--- src/rtl/load_store_ctrl.sv ---
// ----------------------------------------------------------------------------
// load_store_ctrl
//
// Runs one data-memory access for each core load/store request. It checks the
// command and its alignment, then drives a request/ack handshake with the data
// memory and waits out any wait-states. Store data and byte enables are moved
// to the addressed byte lane. Load data is taken from that lane and then sign-
// or zero-extended according to funct3 (LB/LH/LW/LBU/LHU).
//
// The core holds its pipeline while busy is high.
//
// Parameters
//   TIMEOUT   : maximum number of ACCESS cycles without memAck before the
//               access is aborted (must be >= 2)
//   CNT_W     : width of the wait counter (must be able to hold TIMEOUT)
//
// Ports
//   clk        in   system clock, rising edge
//   rst_n      in   asynchronous active-low reset
//   req        in   core request strobe, looked at only in IDLE
//   we         in   1 = store, 0 = load
//   funct3     in   RISC-V size/sign code
//   addr       in   byte address
//   wdata      in   store data, value in the low bits
//   busy       out  high whenever the controller is not IDLE
//   done       out  one-cycle completion pulse
//   err        out  valid with done: misaligned, illegal funct3 or timeout
//   rdata      out  extended load result, held until the next done
//   memReq     out  memory request, held until ack or abort
//   memWe      out  memory write enable
//   memAddr    out  word address
//   memByteEn  out  byte-lane enables
//   memWdata   out  lane-shifted store data
//   memRdata   in   memory read word
//   memAck     in   memory completion, looked at only in ACCESS
// ----------------------------------------------------------------------------
module load_store_ctrl #(
   parameter int unsigned TIMEOUT = 16,
   parameter int unsigned CNT_W   = 5
) (
   input  logic        clk,
   input  logic        rst_n,
   input  logic        req,
   input  logic        we,
   input  logic [2:0]  funct3,
   input  logic [31:0] addr,
   input  logic [31:0] wdata,
   output logic        busy,
   output logic        done,
   output logic        err,
   output logic [31:0] rdata,
   output logic        memReq,
   output logic        memWe,
   output logic [31:0] memAddr,
   output logic [3:0]  memByteEn,
   output logic [31:0] memWdata,
   input  logic [31:0] memRdata,
   input  logic        memAck
);

   typedef enum logic [1:0] {
      ST_IDLE   = 2'd0,
      ST_ACCESS = 2'd1,
      ST_DONE   = 2'd2
   } state_e;

   // Value of the wait counter on the last ACCESS cycle before an abort.
   localparam logic [CNT_W-1:0] CNT_LAST = CNT_W'(TIMEOUT - 1);

   // funct3[1:0] gives the access size.
   localparam logic [1:0] SZ_BYTE = 2'b00;
   localparam logic [1:0] SZ_HALF = 2'b01;
   localparam logic [1:0] SZ_WORD = 2'b10;

   // -------------------------------------------------------------------------
   // Registered state and outputs
   // -------------------------------------------------------------------------
   state_e            state_q;
   logic [CNT_W-1:0]  cnt_q;
   logic [2:0]        funct3_q;    // size/sign code of the access in flight
   logic [1:0]        lane_q;      // addr[1:0] of the access in flight
   logic              busy_q;
   logic              done_q;
   logic              err_q;
   logic [31:0]       rdata_q;
   logic              mem_req_q;
   logic              mem_we_q;
   logic [31:0]       mem_addr_q;
   logic [3:0]        mem_be_q;
   logic [31:0]       mem_wdata_q;

   // -------------------------------------------------------------------------
   // Command decode on the incoming request
   // -------------------------------------------------------------------------
   logic        cmd_legal;
   logic [3:0]  be_calc;
   logic [31:0] wdata_calc;

   // NOTE: every signal assigned in an always_comb gets a default value first.
   // Otherwise any path that does not assign it infers a latch.
   always_comb begin
      cmd_legal = 1'b1;

      if (we) begin
         // Stores support only SB/SH/SW.
         if (funct3[2] || (funct3[1:0] == 2'b11)) begin
            cmd_legal = 1'b0;
         end
      end else begin
         // Loads support LB/LH/LW/LBU/LHU. 011, 110 and 111 are not valid.
         if ((funct3 == 3'b011) || (funct3 == 3'b110) || (funct3 == 3'b111)) begin
            cmd_legal = 1'b0;
         end
      end

      // Natural alignment: a half must be on an even address, a word on a
      // multiple of four.
      if ((funct3[1:0] == SZ_HALF) && addr[0]) begin
         cmd_legal = 1'b0;
      end
      if ((funct3[1:0] == SZ_WORD) && (addr[1:0] != 2'b00)) begin
         cmd_legal = 1'b0;
      end
   end

   always_comb begin
      be_calc = 4'b1111;
      unique case (funct3[1:0])
         SZ_BYTE: be_calc = 4'b0001 << addr[1:0];
         SZ_HALF: be_calc = 4'b0011 << addr[1:0];
         default: be_calc = 4'b1111;
      endcase
   end

   // The store value is moved up to its byte lane. Bits shifted past bit 31
   // are never enabled, so dropping them is safe.
   assign wdata_calc = wdata << {addr[1:0], 3'b000};

   // -------------------------------------------------------------------------
   // Load data: take the addressed lane, then extend it
   // -------------------------------------------------------------------------
   logic [31:0] lane_data;
   logic [31:0] load_ext;

   assign lane_data = memRdata >> {lane_q, 3'b000};

   always_comb begin
      load_ext = lane_data;
      unique case (funct3_q)
         3'b000:  load_ext = {{24{lane_data[7]}},  lane_data[7:0]};   // LB
         3'b001:  load_ext = {{16{lane_data[15]}}, lane_data[15:0]};  // LH
         3'b100:  load_ext = {24'h000000, lane_data[7:0]};            // LBU
         3'b101:  load_ext = {16'h0000,   lane_data[15:0]};           // LHU
         default: load_ext = lane_data;                               // LW
      endcase
   end

   // -------------------------------------------------------------------------
   // Sequencer
   // -------------------------------------------------------------------------
   // NOTE: sequential state is updated with non-blocking assignments only.
   // Every register then samples pre-edge values, whatever order the
   // statements appear in.
   always_ff @(posedge clk or negedge rst_n) begin
      if (!rst_n) begin
         state_q     <= ST_IDLE;
         cnt_q       <= '0;
         funct3_q    <= 3'b000;
         lane_q      <= 2'b00;
         busy_q      <= 1'b0;
         done_q      <= 1'b0;
         err_q       <= 1'b0;
         rdata_q     <= 32'h0000_0000;
         mem_req_q   <= 1'b0;
         mem_we_q    <= 1'b0;
         mem_addr_q  <= 32'h0000_0000;
         mem_be_q    <= 4'b0000;
         mem_wdata_q <= 32'h0000_0000;
      end else begin
         // done is a single-cycle pulse. Only the transition into DONE raises it.
         done_q <= 1'b0;

         unique case (state_q)
            ST_IDLE: begin
               if (req) begin
                  busy_q   <= 1'b1;
                  funct3_q <= funct3;
                  lane_q   <= addr[1:0];
                  if (cmd_legal) begin
                     mem_req_q   <= 1'b1;
                     mem_we_q    <= we;
                     mem_addr_q  <= {addr[31:2], 2'b00};
                     mem_be_q    <= be_calc;
                     mem_wdata_q <= wdata_calc;
                     cnt_q       <= '0;
                     state_q     <= ST_ACCESS;
                  end else begin
                     // Rejected before it reaches memory. memReq stays low.
                     err_q   <= 1'b1;
                     done_q  <= 1'b1;
                     state_q <= ST_DONE;
                  end
               end
            end

            ST_ACCESS: begin
               // The ack is checked before the timeout, so an ack on the last
               // allowed cycle still completes without error.
               if (memAck) begin
                  mem_req_q <= 1'b0;
                  mem_we_q  <= 1'b0;
                  if (!mem_we_q) begin
                     rdata_q <= load_ext;
                  end
                  err_q   <= 1'b0;
                  done_q  <= 1'b1;
                  state_q <= ST_DONE;
               end else if (cnt_q == CNT_LAST) begin
                  mem_req_q <= 1'b0;
                  mem_we_q  <= 1'b0;
                  err_q     <= 1'b1;
                  done_q    <= 1'b1;
                  state_q   <= ST_DONE;
               end else begin
                  cnt_q <= cnt_q + CNT_W'(1);
               end
            end

            ST_DONE: begin
               busy_q  <= 1'b0;
               err_q   <= 1'b0;
               state_q <= ST_IDLE;
            end

            default: begin
               busy_q    <= 1'b0;
               err_q     <= 1'b0;
               mem_req_q <= 1'b0;
               mem_we_q  <= 1'b0;
               state_q   <= ST_IDLE;
            end
         endcase
      end
   end

   // -------------------------------------------------------------------------
   // Outputs: every output comes directly from a register
   // -------------------------------------------------------------------------
   assign busy      = busy_q;
   assign done      = done_q;
   assign err       = err_q;
   assign rdata     = rdata_q;
   assign memReq    = mem_req_q;
   assign memWe     = mem_we_q;
   assign memAddr   = mem_addr_q;
   assign memByteEn = mem_be_q;
   assign memWdata  = mem_wdata_q;

endmodule
--- config.mk ---
export PLATFORM = ihp-sg13g2
export DESIGN_NAME = load_store_ctrl
export DESIGN_NICKNAME = d
export VERILOG_FILES = /design/src/rtl/load_store_ctrl.sv
export SDC_FILE = /design/constraint.sdc
export NUM_CORES = 1
export LEC_CHECK = 0
export ABC_CLOCK_PERIOD_IN_PS = 2500
export BUFFER_PORTS_ARGS = -buffer_cell sg13g2_buf_2
export CORE_AREA = 25 25 233 133
export DETAILED_ROUTE_END_ITERATION = 6
export DIE_AREA = 0 0 258 158
export HOLD_SLACK_MARGIN = 0.03
export PLACE_DENSITY = 0.89
export SETUP_SLACK_MARGIN = 0.02
export SLEW_MARGIN = 20
export SYNTH_ARGS = -nofsm -noshare
export SYNTH_HDL_FRONTEND = slang
export SYNTH_SLANG_ARGS = --single-unit
--- constraint.sdc ---
create_clock -name clk -period 2.5 [get_ports clk]
set_input_delay 0.5 -clock clk [delete_from_list [all_inputs] [get_ports clk]]
set_output_delay 0.5 -clock clk [all_outputs]
set_load 0.01 [all_outputs]
# == Yosys cells after proc, flatten, opt, wreduce, memory -nomap -nowiden ==
# Cells that the tools add are included.
# word_totals
ff_bits,115
elab_cells,94
out_inout_bits,105
in_bits,104
# classes
add_sub_neg,1
muxes,37
reduce_logical,18
eq_ne,18
bitwise_logic,3
n_shift,4
# op_table
operator,n
$pmux W32 S4,1
$shl A32 B5 Y32,1
$shr A32 B5 Y32,1
$mux W1,20
$mux W5,4
$eq A3 B3 Y1 const B,4
$ne A2 B2 Y1 const B,5
$pmux W5 S2,1
$reduce_and A3 Y1,3
$mux W2,4
$pmux W4 S2,1
$eq A2 B2 Y1 const B,3
$pmux W1 S2,3
$pmux W1 S3,2
$reduce_and A2 Y1,3
$add A5 B1 Y5 const B,1
$eq A5 B4 Y1 const B,1
$reduce_and A5 Y1,1
$eq A2 B1 Y1 const B,2
$logic_not A2 Y1,2
$pmux W2 S2,1
$reduce_and A4 Y1,1
$reduce_bool A2 Y1,2
$shl A1 B2 Y4 const A,1
8 further kinds,13

# == Logic depth before layout (Yosys ltp) ==
# Gate-level depths: netlist of run 1.
# logic_depth
ltp_word,10
depth_mapped,8
mapped_depth_nobuf,4

# == Worst setup path before layout of run 1 ==
# OpenSTA, ideal clock, no wires.
# synth_path
kind,input -> register
from,input port addr[1]
to,register mem_addr_q[10] (netlist: memAddr[10])
path_buffers,4
setup_slack_ps,1089
setup_time_ps,122
cell_stages,8
arrival_time_ps,1290
cell_sequence,buf_8 -> nor4_2 -> nor2_2 -> nor2_2 -> buf_8 -> buf_16 -> buf_16 -> mux2_1
# synth_via
elab_chain_len,4
# synth_rtl
item,line_no,source
from (decl),46,"input logic [31:0] addr,"
$reduce_bool A2 Y1,121,if ((funct3[1:0] == SZ_WORD) && (addr[1:0] != 2'b00)) begin
$logic_and A1 B1 Y1,121,
$mux W1,121,
$reduce_and A3 Y1 (no source line),n/a,
to (signal assigned),192,"mem_addr_q <= {addr[31:2], 2'b00};"
to (decl),88,logic [31:0] mem_addr_q;
# No other way between the ends.
# A chain may end at the register's enable or synchronous reset.

# == Final worst setup path of run 1 ==
# layout_path
from,input port funct3[0]
to,register mem_addr_q[4] (netlist: memAddr[4])
# layout_via
elab_chain_len,8
# layout_rtl
item,line_no,source
from (decl),45,"input logic [2:0] funct3,"
$eq A3 B2 Y1 / $eq A3 B3 Y1 (equally long branches),111,if ((funct3 == 3'b011) || (funct3 == 3'b110) || (funct3 == 3'b111)) begin
$logic_or A1 B1 Y1 (2 in series),111,
$mux W1,111,
$mux W1,104,if (we) begin
$mux W1,118,if ((funct3[1:0] == SZ_HALF) && addr[0]) begin
$mux W1 (*),121,
$reduce_and A3 Y1 (no source line) (*),n/a,
# Mark *: on every way between the ends. The rest lies on a longest branch, timed or not.

==> summary.txt, run 1 <==
Drt
  – Routed Antenna Nets: 0
  – Vias per cell: 6.08
  – WL final: 28.6 mm
  – DR WL/cell: 35.2 microns
  – Initial DRC count: 292
  – Initial DRT Pass Iterations: 4
  – Remaining DRCs: 0
  – DR top layer: Metal4
  – Total number of vias: 4921
  – Metal4 routed WL: 973 microns
  – Metal3 WL: 12.4 mm
  – WL Metal2: 15.1 mm

STA
  – Final cycle utilization of the critical path: 0.623
  – Worst Tran Pin Value: 0.381 ns
  – RSZ-0062 raised after global routing: no
  – Fmax: 642 MHz
  – Finish-stage setup viols: 0
  – Slew Viols, Final: 0
  – Fin Clk Skew: 0.00950 ns
  – Final min period: 1.56 ns
  – Aggregate negative setup slack: 0 ns
  – Max-slew headroom: 0.848
  – Max-fanout violation count: 1
  – Hold Vio Cnt, Final: 0

Synth
  – Simple-gate share of the synthesized area: 0.124
  – Most common cell in the synthesized netlist: dfrbpq_1
  – Largest family of logic cells by synthesized area: multiplexers
  – Post-synthesis compound-gate area fraction: 0.0868
  – Synth cell count leaders: 115 x dfrbpq_1, 87 x mux2_1, 45 x nand2_1, 32 x a21oi_1, 29 x o21ai_1
  – Unique masters post-synth: 34
  – Top-area cell type share of the netlist area: 0.529
  – Sequential-to-total area share from yosys stat: 0.529
  – XOR/XNOR Fraction of Synth Area: 0
  – Avg Cell Area, Syn: 20.6 sq um
  – Gate Count Post-Synth: 517
  – Syn. warnings: 1
  – Mux share of post-synthesis cell area: 0.193
  – Netlist Area Pre-Place: 10700 sq um
  – Top post-synthesis cells by area: dfrbpq_1 53%, mux2_1 15%, mux4_1 3.2%, nand2_1 3.1%, a21oi_1 2.7%
  – Seq cells post-synth: 115
  – Leading area contributor after synthesis: dfrbpq_1
  – Top FF cell, synth: dfrbpq_1

Clock network
  – Cts hold-fix bufs: 0
  – Root Buffer: buf_8
  – Sink Count: 115
  – Total setup buffers inserted after CTS: 0
  – H-tree Lvls: 5
  – PostCTS Resize Cnt: 0
  – Worst-path clk slew: 0.02 ns
  – Clock Path Buffers: 3
  – Worst-skew pair later-pin latency: 0.36 ns
  – CTS buffer count: 49
  – TritonCTS clock tree: done

Cells and area
  – Fin util: 0.636
  – Register area: 5630 sq um
  – Share of cells above drive strength 1: 0.336
  – Layout Nets: 903
  – Fillcell total: 1044
  – P&R area growth vs syn: 31.0%
  – Area of the multi-input gates: 4310 sq um
  – Antenna cell count: 0

GRT
  – Global Route Usage Sum: 0.0904
  – Vias in the first global route: 5298
  – Grt ovf: 0
  – Initial antenna violation count: 0
  – Pin count of the biggest net entering global routing: 17
  – First-pass GRT wire length: 40.6 mm

Worst setup path
  – CP Class: in -> reg
  – Crit-path max FO: 8
  – Worst path required time: 2.74 ns
  – Critical path startpoint category: input pin
  – Crit. End Element: flop
  – CP arrival: 1.80 ns
  – Worst reg-to-reg setup slack: 1.06 ns

Floorplanning
  – Die Area: 40800 sq um
  – Initial Util: 0.485
  – Core ar.: 21900 sq um
  – Die width: 258 microns
  – Io pins: 209
  – Rows: 28
  – Tapcells: 0
  – Die height: 158 microns

Run status
  – Failing checks: fanout limit
  – Outcome: complete, but fails checks

Power
  – Power per cell area: 579 nW/um^2
  – VDD IR max: 4660 uV
  – Static Leak: 622 nW

Placement
  – Post-DP HPWL: 23.0 mm
  – IO buf count: 206
  – Gpl congestion: 0.570

Worst hold path
  – Hold Crit Class: reg -> reg

Run
  – Max_cap viols: 0
## final cells by class
class	count	area share
multi-input combinational	344	0.309
clock inverter	13	0.00507
tie	2	0.00104
clock buffer	49	0.108
sequential	115	0.404
timing repair buffer	269	0.167
inverter	18	0.00702
## power breakdown
group,internal (mW),switching [mW]
registers,3.45,0.292
logic,0.878,0.805
clock network,1.91,0.755
total,6.23,1.85
## logic make-up (layout without fill, tap and decap cells)
kind of cell | after synthesis | after routing
other | 1 | 2
muxes | 103 | 103
AOI/OAI and AO/OA | 93 | 93
DFF | 115 | 115
and+or+nand+nor | 148 | 148
buffers and inverters | 57 | 349
## layer usage
layer | global-route usage | vias up
Metal4 | 0.00265 | 0
Metal2 | 0.224 | 2308
Metal5 | 0 | -
Metal1 | - | 2493
Metal3 | 0.145 | 120
## final timing paths
check,cells past startpoint,endpoint,startpoint
max,7,memAddr[4],funct3[0]
min,2,busy,busy
max reg2reg,8,rdata[16],state_q[1]
min reg2reg,2,busy,busy
max in group asynchronous,4,rdata[7],rst_n
min in group asynchronous,1,memWdata[17],rst_n
## placed cells by master, fill, tap and decap left out, types with 7 or more instances in the layout
cell,count
buf_2,207
dfrbpq_1,115
mux2_1,87
buf_1,62
nand2_1,45
buf_8,33
a21oi_1,32
inv_1,31
o21ai_1,29
a22oi_1,24
and2_1,19
nor2b_1,18
nand3_1,18
buf_16,16
nand2b_1,12
or2_1,10
mux4_1,9
nor2_1,7
mux2_2,7
## stage by stage
step | setup slack (ns) | total power [mW] | area (sq um) | hold slack (ns) | std cells
floorplan | 1.09 | 4.60 | 10700 | 0.265 | 518
global placement | 0.664 | 5.39 | 12400 | 0.286 | 748
detailed placement | 0.581 | 5.44 | 12400 | 0.283 | 748
CTS | 0.952 | 8.12 | 14000 | 0.296 | 810
global route | 0.849 | 8.41 | 14000 | 0.293 | 810
finish | 0.942 | 8.08 | 14000 | 0.296 | 810
## flip-flops by register name, indices dropped and copies added, names as in the netlist
register and count:
err 1, memWe 1, memByteEn 4, memWdata 32, done 1, memAddr 30
busy 1, funct3_q 3, lane_q 2, state_q 2, cnt_q 5, memReq 1
rdata 32
## critical path: stages
cell,delay (ns)
buf_2,0.09
a221oi_1,0.23
nor2_2,0.14
nor2_2,0.13
buf_1,0.21
buf_1,0.26
mux2_1,0.22
No activity file was read; power rests on OpenSTA's default activity.
==> run 2: changes to the inputs <==
--- a/config.mk
+++ b/config.mk
@@ -5,13 +5,13 @@
 export SDC_FILE = /design/constraint.sdc
 export NUM_CORES = 1
 export LEC_CHECK = 0
-export ABC_CLOCK_PERIOD_IN_PS = 2500
+export ABC_CLOCK_PERIOD_IN_PS = 1200
 export BUFFER_PORTS_ARGS = -buffer_cell sg13g2_buf_2
-export CORE_AREA = 25 25 233 133
+export CORE_AREA = 25 25 239 136
 export DETAILED_ROUTE_END_ITERATION = 6
-export DIE_AREA = 0 0 258 158
+export DIE_AREA = 0 0 264 161
 export HOLD_SLACK_MARGIN = 0.03
-export PLACE_DENSITY = 0.89
+export PLACE_DENSITY = 0.88
 export SETUP_SLACK_MARGIN = 0.02
 export SLEW_MARGIN = 20
 export SYNTH_ARGS = -nofsm -noshare
==> constraint.sdc (replaced) <==
create_clock -name clk -period 1.2 [get_ports clk]
set_input_delay 0.24 -clock clk [delete_from_list [all_inputs] [get_ports clk]]
set_output_delay 0.24 -clock clk [all_outputs]
set_load 0.01 [all_outputs]
==> run 2 against run 1 <==
  * The run still ends with fanout limit unresolved
  * Sequential cell count did not move
  * Non-clock buffer count rose by 30
  * Combinational power rose by 120%
  * Critical path type is now reg -> reg
  * Global-route usage rose by 0.14 points
  * Sequential share of layout area fell by 1.4 points
  * Power rose by 110%
  * Via count rose by 11%
  * Clock power rose by 110%
  * Largest cell class unchanged
  * Worst hold slack got worse by 0.24 ns
==> summary.txt, run 2 (synthesis gave the netlist of run 1 again) <==
STA
  – Worst Tran Pin Value: 0.289 ns (was 0.381 ns)
  – Final cycle utilization of the critical path: 0.953
  – Aggregate negative setup slack: 0 ns (unchanged)
  – RSZ-0062 raised after global routing: yes (was no)
  – Final min period: 1.14 ns
  – Hold Vio Cnt, Final: 0 (unchanged)
  – Fmax: 874 MHz
  – Max-slew headroom: 0.885 (was 0.848)
  – Finish-stage setup viols: 0 (unchanged)
  – Slew Viols, Final: 0 (unchanged)
  – Fin Clk Skew: 0.0128 ns (was 0.00950 ns)
  – Max-fanout violation count: 1 (unchanged)

Power
  – Design Power: 17.1 mW (was 8.08 mW)
  – VDD IR max: 28300 uV (was 4660 uV)
  – Power per cell area: 1180 nW/um^2 (was 579 nW/um^2)
  – Static Leak: 653 nW (was 622 nW)

Clock network
  – TritonCTS clock tree: done (unchanged)
  – Clock Path Buffers: 3 (unchanged)
  – H-tree Lvls: 5 (unchanged)
  – Worst-skew pair later-pin latency: 0.37 ns (was 0.36 ns)
  – Sink Count: 115 (unchanged)
  – Cts hold-fix bufs: 0 (unchanged)
  – CTS buffer count: 49 (unchanged)
  – Worst-path clk slew: 0.03 ns (was 0.02 ns)
  – Root Buffer: buf_8 (unchanged)

Placement
  – IO buf count: 206 (unchanged)
  – Post-DP HPWL: 22.8 mm (was 23.0 mm)
  – Gpl congestion: 0.503 (was 0.570)

Worst setup path
  – Slowest CP cell: dfrbpq_1 (was buf_1)
  – Crit. End Element: flop (unchanged)
  – Worst path required time: 1.44 ns (was 2.74 ns)
  – CP Buf/Inv Count: 2 (was 3)
  – Cell Chain, Critical Path: buf_2 -> buf_1 -> and2_1 -> a21oi_1 -> o21ai_1 -> mux2_1 (was buf_2 -> a221oi_1 -> nor2_2 -> nor2_2 -> buf_1 -> buf_1 -> mux2_1)
  – CP arrival: 1.39 ns (was 1.80 ns)
  – Critical path startpoint category: flop (was input pin)
  – Delay-heaviest family, CP: buffers and inverters (unchanged)
  – CP peak stage delay: 0.28 ns (was 0.26 ns)
  – CP Class: reg -> reg (was in -> reg)
  – Crit-path max FO: 8 (unchanged)

Run status
  – Failing checks: fanout limit (unchanged)
  – Outcome: complete, but fails checks (unchanged)

Floorplanning
  – Die Area: 42500 sq um (was 40800 sq um)
  – Rows: 28 (unchanged)
  – Tapcells: 0 (unchanged)
  – Die height: 161 microns (was 158 microns)
  – Die width: 264 microns (was 258 microns)
  – Initial Util: 0.472 (was 0.485)
  – Io pins: 209 (unchanged)
  – Core ar.: 22600 sq um (was 21900 sq um)

GRT
  – Pin count of the biggest net entering global routing: 17 (unchanged)
  – Vias in the first global route: 5455 (was 5298)
  – Initial antenna violation count: 0 (unchanged)
  – First-pass GRT wire length: 43.7 mm (was 40.6 mm)
  – Global Route Usage Sum: 0.0918 (was 0.0904)
  – Grt ovf: 0 (unchanged)

Cells and area
  – Layout Nets: 933 (was 903)
  – Most common cell after layout, fill and taps aside: buf_2 (unchanged)
  – P&R area growth vs syn: 35.7% (was 31.0%)
  – Share of cells above drive strength 1: 0.370 (was 0.336)
  – Most frequent cells in the layout: 228 x buf_2, 113 x dfrbpq_1, 87 x mux2_1 (was 207 x buf_2, 115 x dfrbpq_1, 87 x mux2_1)
  – Antenna cell count: 0 (unchanged)

Drt
  – Routed Antenna Nets: 0 (unchanged)
  – Remaining DRCs: 0 (unchanged)
  – Initial DRC count: 449 (was 292)
  – Initial DRT Pass Iterations: 4 (unchanged)
  – DR WL/cell: 36.0 microns (was 35.2 microns)
  – WL final: 30.2 mm (was 28.6 mm)
  – Vias per cell: 6.50 (was 6.08)
  – Total number of vias: 5464 (was 4921)

Run
  – Max_cap viols: 0 (unchanged)

Worst hold path
  – Hold Crit Class: in -> reg (was reg -> reg)
==> run 2: cell types whose count changed in the layout (fill, tap and decap cells not counted), sizes merged <==
cell  previous run  this run
buf            318       348
==> run 2: timing repair <==
item	4_1_cts	5_1_grt
setup buffers	1	3
endpoints found under the setup margin	37	26
gates resized for setup	4	7
pin swaps	1	2
==> run 2: power breakdown <==
group	switching, mW	internal (mW)	total, mW
clock network	1.58	3.98	5.56
logic	1.81	1.93	3.75
registers	0.596	7.18	7.78
total	4.00	13.1	17.1
==> run 2: cell type report <==
class	instances	area, sq um
clock inverter	13	70.8
sequential	115	5640
timing repair buffer	299	2810
clock buffer	49	1500
tie	2	14.5
fill	1007	8100
multi-input combinational	344	4310
inverter	18	99.8
==> run 2: path summary, 6_finish.rpt <==
path	startpoint	endpoint	slack, ns	depth (start not counted)
worst max-delay path	lane_q[0]	rdata[2]	0.06	6
worst min-delay path	addr[23]	memAddr[23]	0.06	2
worst max register to register	lane_q[0]	rdata[2]	0.06	6
worst min register to register	cnt_q[4]	cnt_q[4]	0.30	2
max in group asynchronous	rst_n	memWdata[26]	0.61	3
min in group asynchronous	rst_n	memWdata[8]	0.18	1
==> run 2: metrics by stage <==
step | setup slack (ns) | utilization | std cells | area (sq um) | hold slack (ns)
2_1_floorplan | 0.0485 | - | 518 | 10700 | 0.265
3_3_place_gp | -0.0556 | 0.568 | 773 | 12800 | 0.282
3_5_place_dp | -0.388 | 0.568 | 774 | 12800 | 0.282
4_1_cts | 0.0330 | 0.639 | 837 | 14400 | 0.0527
5_1_grt | -0.00245 | 0.641 | 840 | 14500 | 0.0367
6_report | 0.0558 | 0.641 | 840 | 14500 | 0.0602
==> run 2: routing by layer <==
layer | GRT usage | routed length (microns) | share of wire
Metal2 | 0.265 | 18000 | 0.60
Metal3 | 0.107 | 9720 | 0.32
Metal4 | 0.0152 | 2460 | 0.081
Metal5 | 0 | 19 | 0.00063
==> run 3: changes to the inputs <==
--- a/config.mk
+++ b/config.mk
@@ -7,9 +7,9 @@
 export LEC_CHECK = 0
 export ABC_CLOCK_PERIOD_IN_PS = 1200
 export BUFFER_PORTS_ARGS = -buffer_cell sg13g2_buf_2
-export CORE_AREA = 25 25 239 136
+export CORE_AREA = 25 25 221 146
 export DETAILED_ROUTE_END_ITERATION = 6
-export DIE_AREA = 0 0 264 161
+export DIE_AREA = 0 0 246 171
 export HOLD_SLACK_MARGIN = 0.03
 export PLACE_DENSITY = 0.88
 export SETUP_SLACK_MARGIN = 0.02
==> run 3 against run 2 <==
  * The flow still finishes with violations (fanout limit)
  * Sequential cell count stayed put
  * Critical path depth unchanged
  * Via count decreased by 5.1%
  * Worst setup slack better by 0.026 ns
  * Final cell count up 0.60%
  * Non-clock buffer count rose by 5
  * Register-to-register slack gained 0.03 ns
  * Clock skew increased by 0.00085 ns
  * Critical path type unchanged
  * Largest power group unchanged
  * Highest routed layer is now Metal4
==> summary.txt, run 3 (synthesis gave the netlist of run 1 again) <==
Clock network
  – Clock Path Buffers: 3 (unchanged)
  – TritonCTS clock tree: done (unchanged)
  – Root Buffer: buf_8 (unchanged)
  – Sink Count: 115 (unchanged)
  – Cts hold-fix bufs: 0 (unchanged)
  – Worst-path clk slew: 0.02 ns (was 0.03 ns)
  – CTS buffer count: 49 (unchanged)
  – Worst-skew pair later-pin latency: 0.36 ns (was 0.37 ns)
  – H-tree Lvls: 5 (unchanged)

STA
  – Max-slew headroom: 0.880 (was 0.885)
  – Final cycle utilization of the critical path: 0.932 (was 0.953)
  – Final min period: 1.12 ns (was 1.14 ns)
  – Worst hold margin: 0.0721 ns (was 0.0602 ns)
  – Aggregate negative setup slack: 0 ns (unchanged)
  – Worst Tran Pin Value: 0.301 ns (was 0.289 ns)
  – Finish-stage setup viols: 0 (unchanged)
  – Slew Viols, Final: 0 (unchanged)
  – Fmax: 895 MHz (was 874 MHz)
  – Hold Vio Cnt, Final: 0 (unchanged)
  – Max-fanout violation count: 1 (unchanged)
  – Fin Clk Skew: 0.0137 ns (was 0.0128 ns)
  – RSZ-0062 raised after global routing: yes (unchanged)

Power
  – Int Power: 13.1 mW (about the same)
  – Sw frac: 0.232 (was 0.234)
  – Register share of total power: 0.456 (was 0.455)
  – Switching power: 3.95 mW (was 4.00 mW)
  – Power per cell area: 1170 nW/um^2 (was 1180 nW/um^2)
  – VDD IR max: 25600 uV (was 28300 uV)
  – Static Leak: 658 nW (was 653 nW)
  – Logic pwr share: 0.219 (about the same)
  – Clk pwr share: 0.324 (was 0.325)

Cells and area
  – Share of cells above drive strength 1: 0.366 (was 0.370)
  – Layout Nets: 938 (was 933)
  – Area of the multi-input gates: 4310 sq um (unchanged)
  – Fillcell total: 1083 (was 1007)
  – Fin util: 0.635 (was 0.641)
  – Most frequent cells in the layout: 220 x buf_2, 113 x dfrbpq_1, 87 x mux2_1 (was 228 x buf_2, 113 x dfrbpq_1, 87 x mux2_1)
  – Most common cell after layout, fill and taps aside: buf_2 (unchanged)
  – Cell Count, Final, Fillers Out: 845 (was 840)
  – Final instance area: 14500 sq um (about the same)
  – Antenna cell count: 0 (unchanged)
  – P&R area growth vs syn: 36.5% (was 35.7%)
  – Register area: 5640 sq um (unchanged)

Placement
  – Dpl cells: 778 (was 774)
  – IO buf count: 206 (unchanged)
  – Post-DP HPWL: 23.1 mm (was 22.8 mm)
  – Placed Area: 12900 sq um (was 12800 sq um)
  – Gpl congestion: 0.575 (was 0.503)

Run
  – Max_cap viols: 0 (unchanged)

Worst setup path
  – Delay-heaviest family, CP: simple AND/OR/NAND/NOR gates (was buffers and inverters)
  – CP peak stage delay: 0.21 ns (was 0.28 ns)
  – CP arrival: 1.34 ns (was 1.39 ns)
  – Cells on worst reg2reg path: 6 (unchanged)
  – Worst path required time: 1.43 ns (was 1.44 ns)
  – CP Class: reg -> reg (unchanged)
  – Crit. End Element: flop (unchanged)
  – Cell Chain, Critical Path: nand2b_1 -> or2_1 -> buf_2 -> buf_1 -> nand2_1 -> nand3_1 (was buf_2 -> buf_1 -> and2_1 -> a21oi_1 -> o21ai_1 -> mux2_1)
  – Worst reg-to-reg setup slack: 0.08 ns (was 0.06 ns)
  – Crit-path max FO: 7 (was 8)
  – Slowest CP cell: dfrbpq_1 (unchanged)
  – Critical Path Stages: 6 (unchanged)
  – CP Buf/Inv Count: 2 (unchanged)
  – Critical path startpoint category: flop (unchanged)

Drt
  – Vias per cell: 6.13 (was 6.50)
  – WL Metal2: 16.1 mm (was 18.0 mm)
  – Routed Antenna Nets: 0 (unchanged)
  – Initial DRC count: 383 (was 449)
  – DR WL/cell: 35.0 microns (was 36.0 microns)
  – Remaining DRCs: 0 (unchanged)
  – WL final: 29.6 mm (was 30.2 mm)
  – Total number of vias: 5183 (was 5464)
  – Metal3 WL: 12.4 mm (was 9.72 mm)
  – Metal4 routed WL: 1.10 mm (was 2.46 mm)
  – Initial DRT Pass Iterations: 4 (unchanged)

Floorplanning
  – Die Area: 42100 sq um (was 42500 sq um)
  – Core ar.: 22900 sq um (was 22600 sq um)
  – Initial Util: 0.465 (was 0.472)
  – Rows: 31 (was 28)
  – Tapcells: 0 (unchanged)
  – Die width: 246 microns (was 264 microns)
  – Die height: 171 microns (was 161 microns)
  – Io pins: 209 (unchanged)

GRT
  – Grt ovf: 0 (unchanged)
  – Global Route Usage Sum: 0.0908 (was 0.0918)
  – Pin count of the biggest net entering global routing: 17 (unchanged)
  – Vias in the first global route: 5417 (was 5455)
  – Initial antenna violation count: 0 (unchanged)
  – First-pass GRT wire length: 42.7 mm (was 43.7 mm)

Run status
  – Failing checks: fanout limit (unchanged)
  – Outcome: complete, but fails checks (unchanged)

Worst hold path
  – Hold Crit Class: in -> reg (unchanged)
  – Hold Crit Depth: 2 (unchanged)
-- run 3: final cells by class --
class                           instances  area share
Clock inverter                         13     0.00486
Clock buffer                           49       0.103
Timing Repair Buffer                  304       0.200
Sequential cell                       115       0.388
Multi-Input combinational cell        344       0.297
Inverter                               18     0.00673
Tie cell                                2    0.000998
-- run 3: worst paths after layout --
check / startpoint / endpoint
setup / recovery: memWe / rdata[21]
hold / removal: addr[24] / memAddr[24]
setup reg to reg: memWe / rdata[21]
hold reg to reg: cnt_q[4] / cnt_q[4]
max in group asynchronous: rst_n / rdata[1]
min in group asynchronous: rst_n / memWdata[16]
-- run 3: power groups by stage --
stage / clock (mW) / combinational (mW) / sequential [mW]
2_1_floorplan: 0 / 1.70 / 7.89
3_3_place_gp: 0 / 3.62 / 7.76
3_5_place_dp: 0 / 3.72 / 7.78
4_1_cts: 5.56 / 3.77 / 7.79
5_1_grt: 5.78 / 4.06 / 7.91
6_report: 5.53 / 3.74 / 7.79
-- run 3: through the flow --
step	power [mW]	setup WS (ns)
after floorplan	9.59	0.0485
after global placement	11.4	-0.0482
after detailed placement	11.5	-0.0973
after CTS	17.1	0.0466
after global routing	17.8	0.0166
final	17.1	0.0821
-- run 3: worst reg2reg max path, delay by kind of cell, from the launching register on --
family	cells	stage delay [ns]
flops	1	0.21
simple gates	4	0.50
buf+inv	2	0.29
-- run 3: repair_timing --
action / 4_1_cts / 5_1_grt
resized for setup: 1 / 5
pin swaps: 0 / 2
setup buffers: 0 / 5
endpoints found under the setup margin: 1 / 25
-- run 3: per-layer routing --
metal / global-route usage / vias up / part of all wire
Metal2: 0.237 / 2447 / 0.54
Metal5: 0 / - / 0
Metal1: - / 2567 / -
Metal4: 0.00168 / 0 / 0.037
Metal3: 0.137 / 169 / 0.42
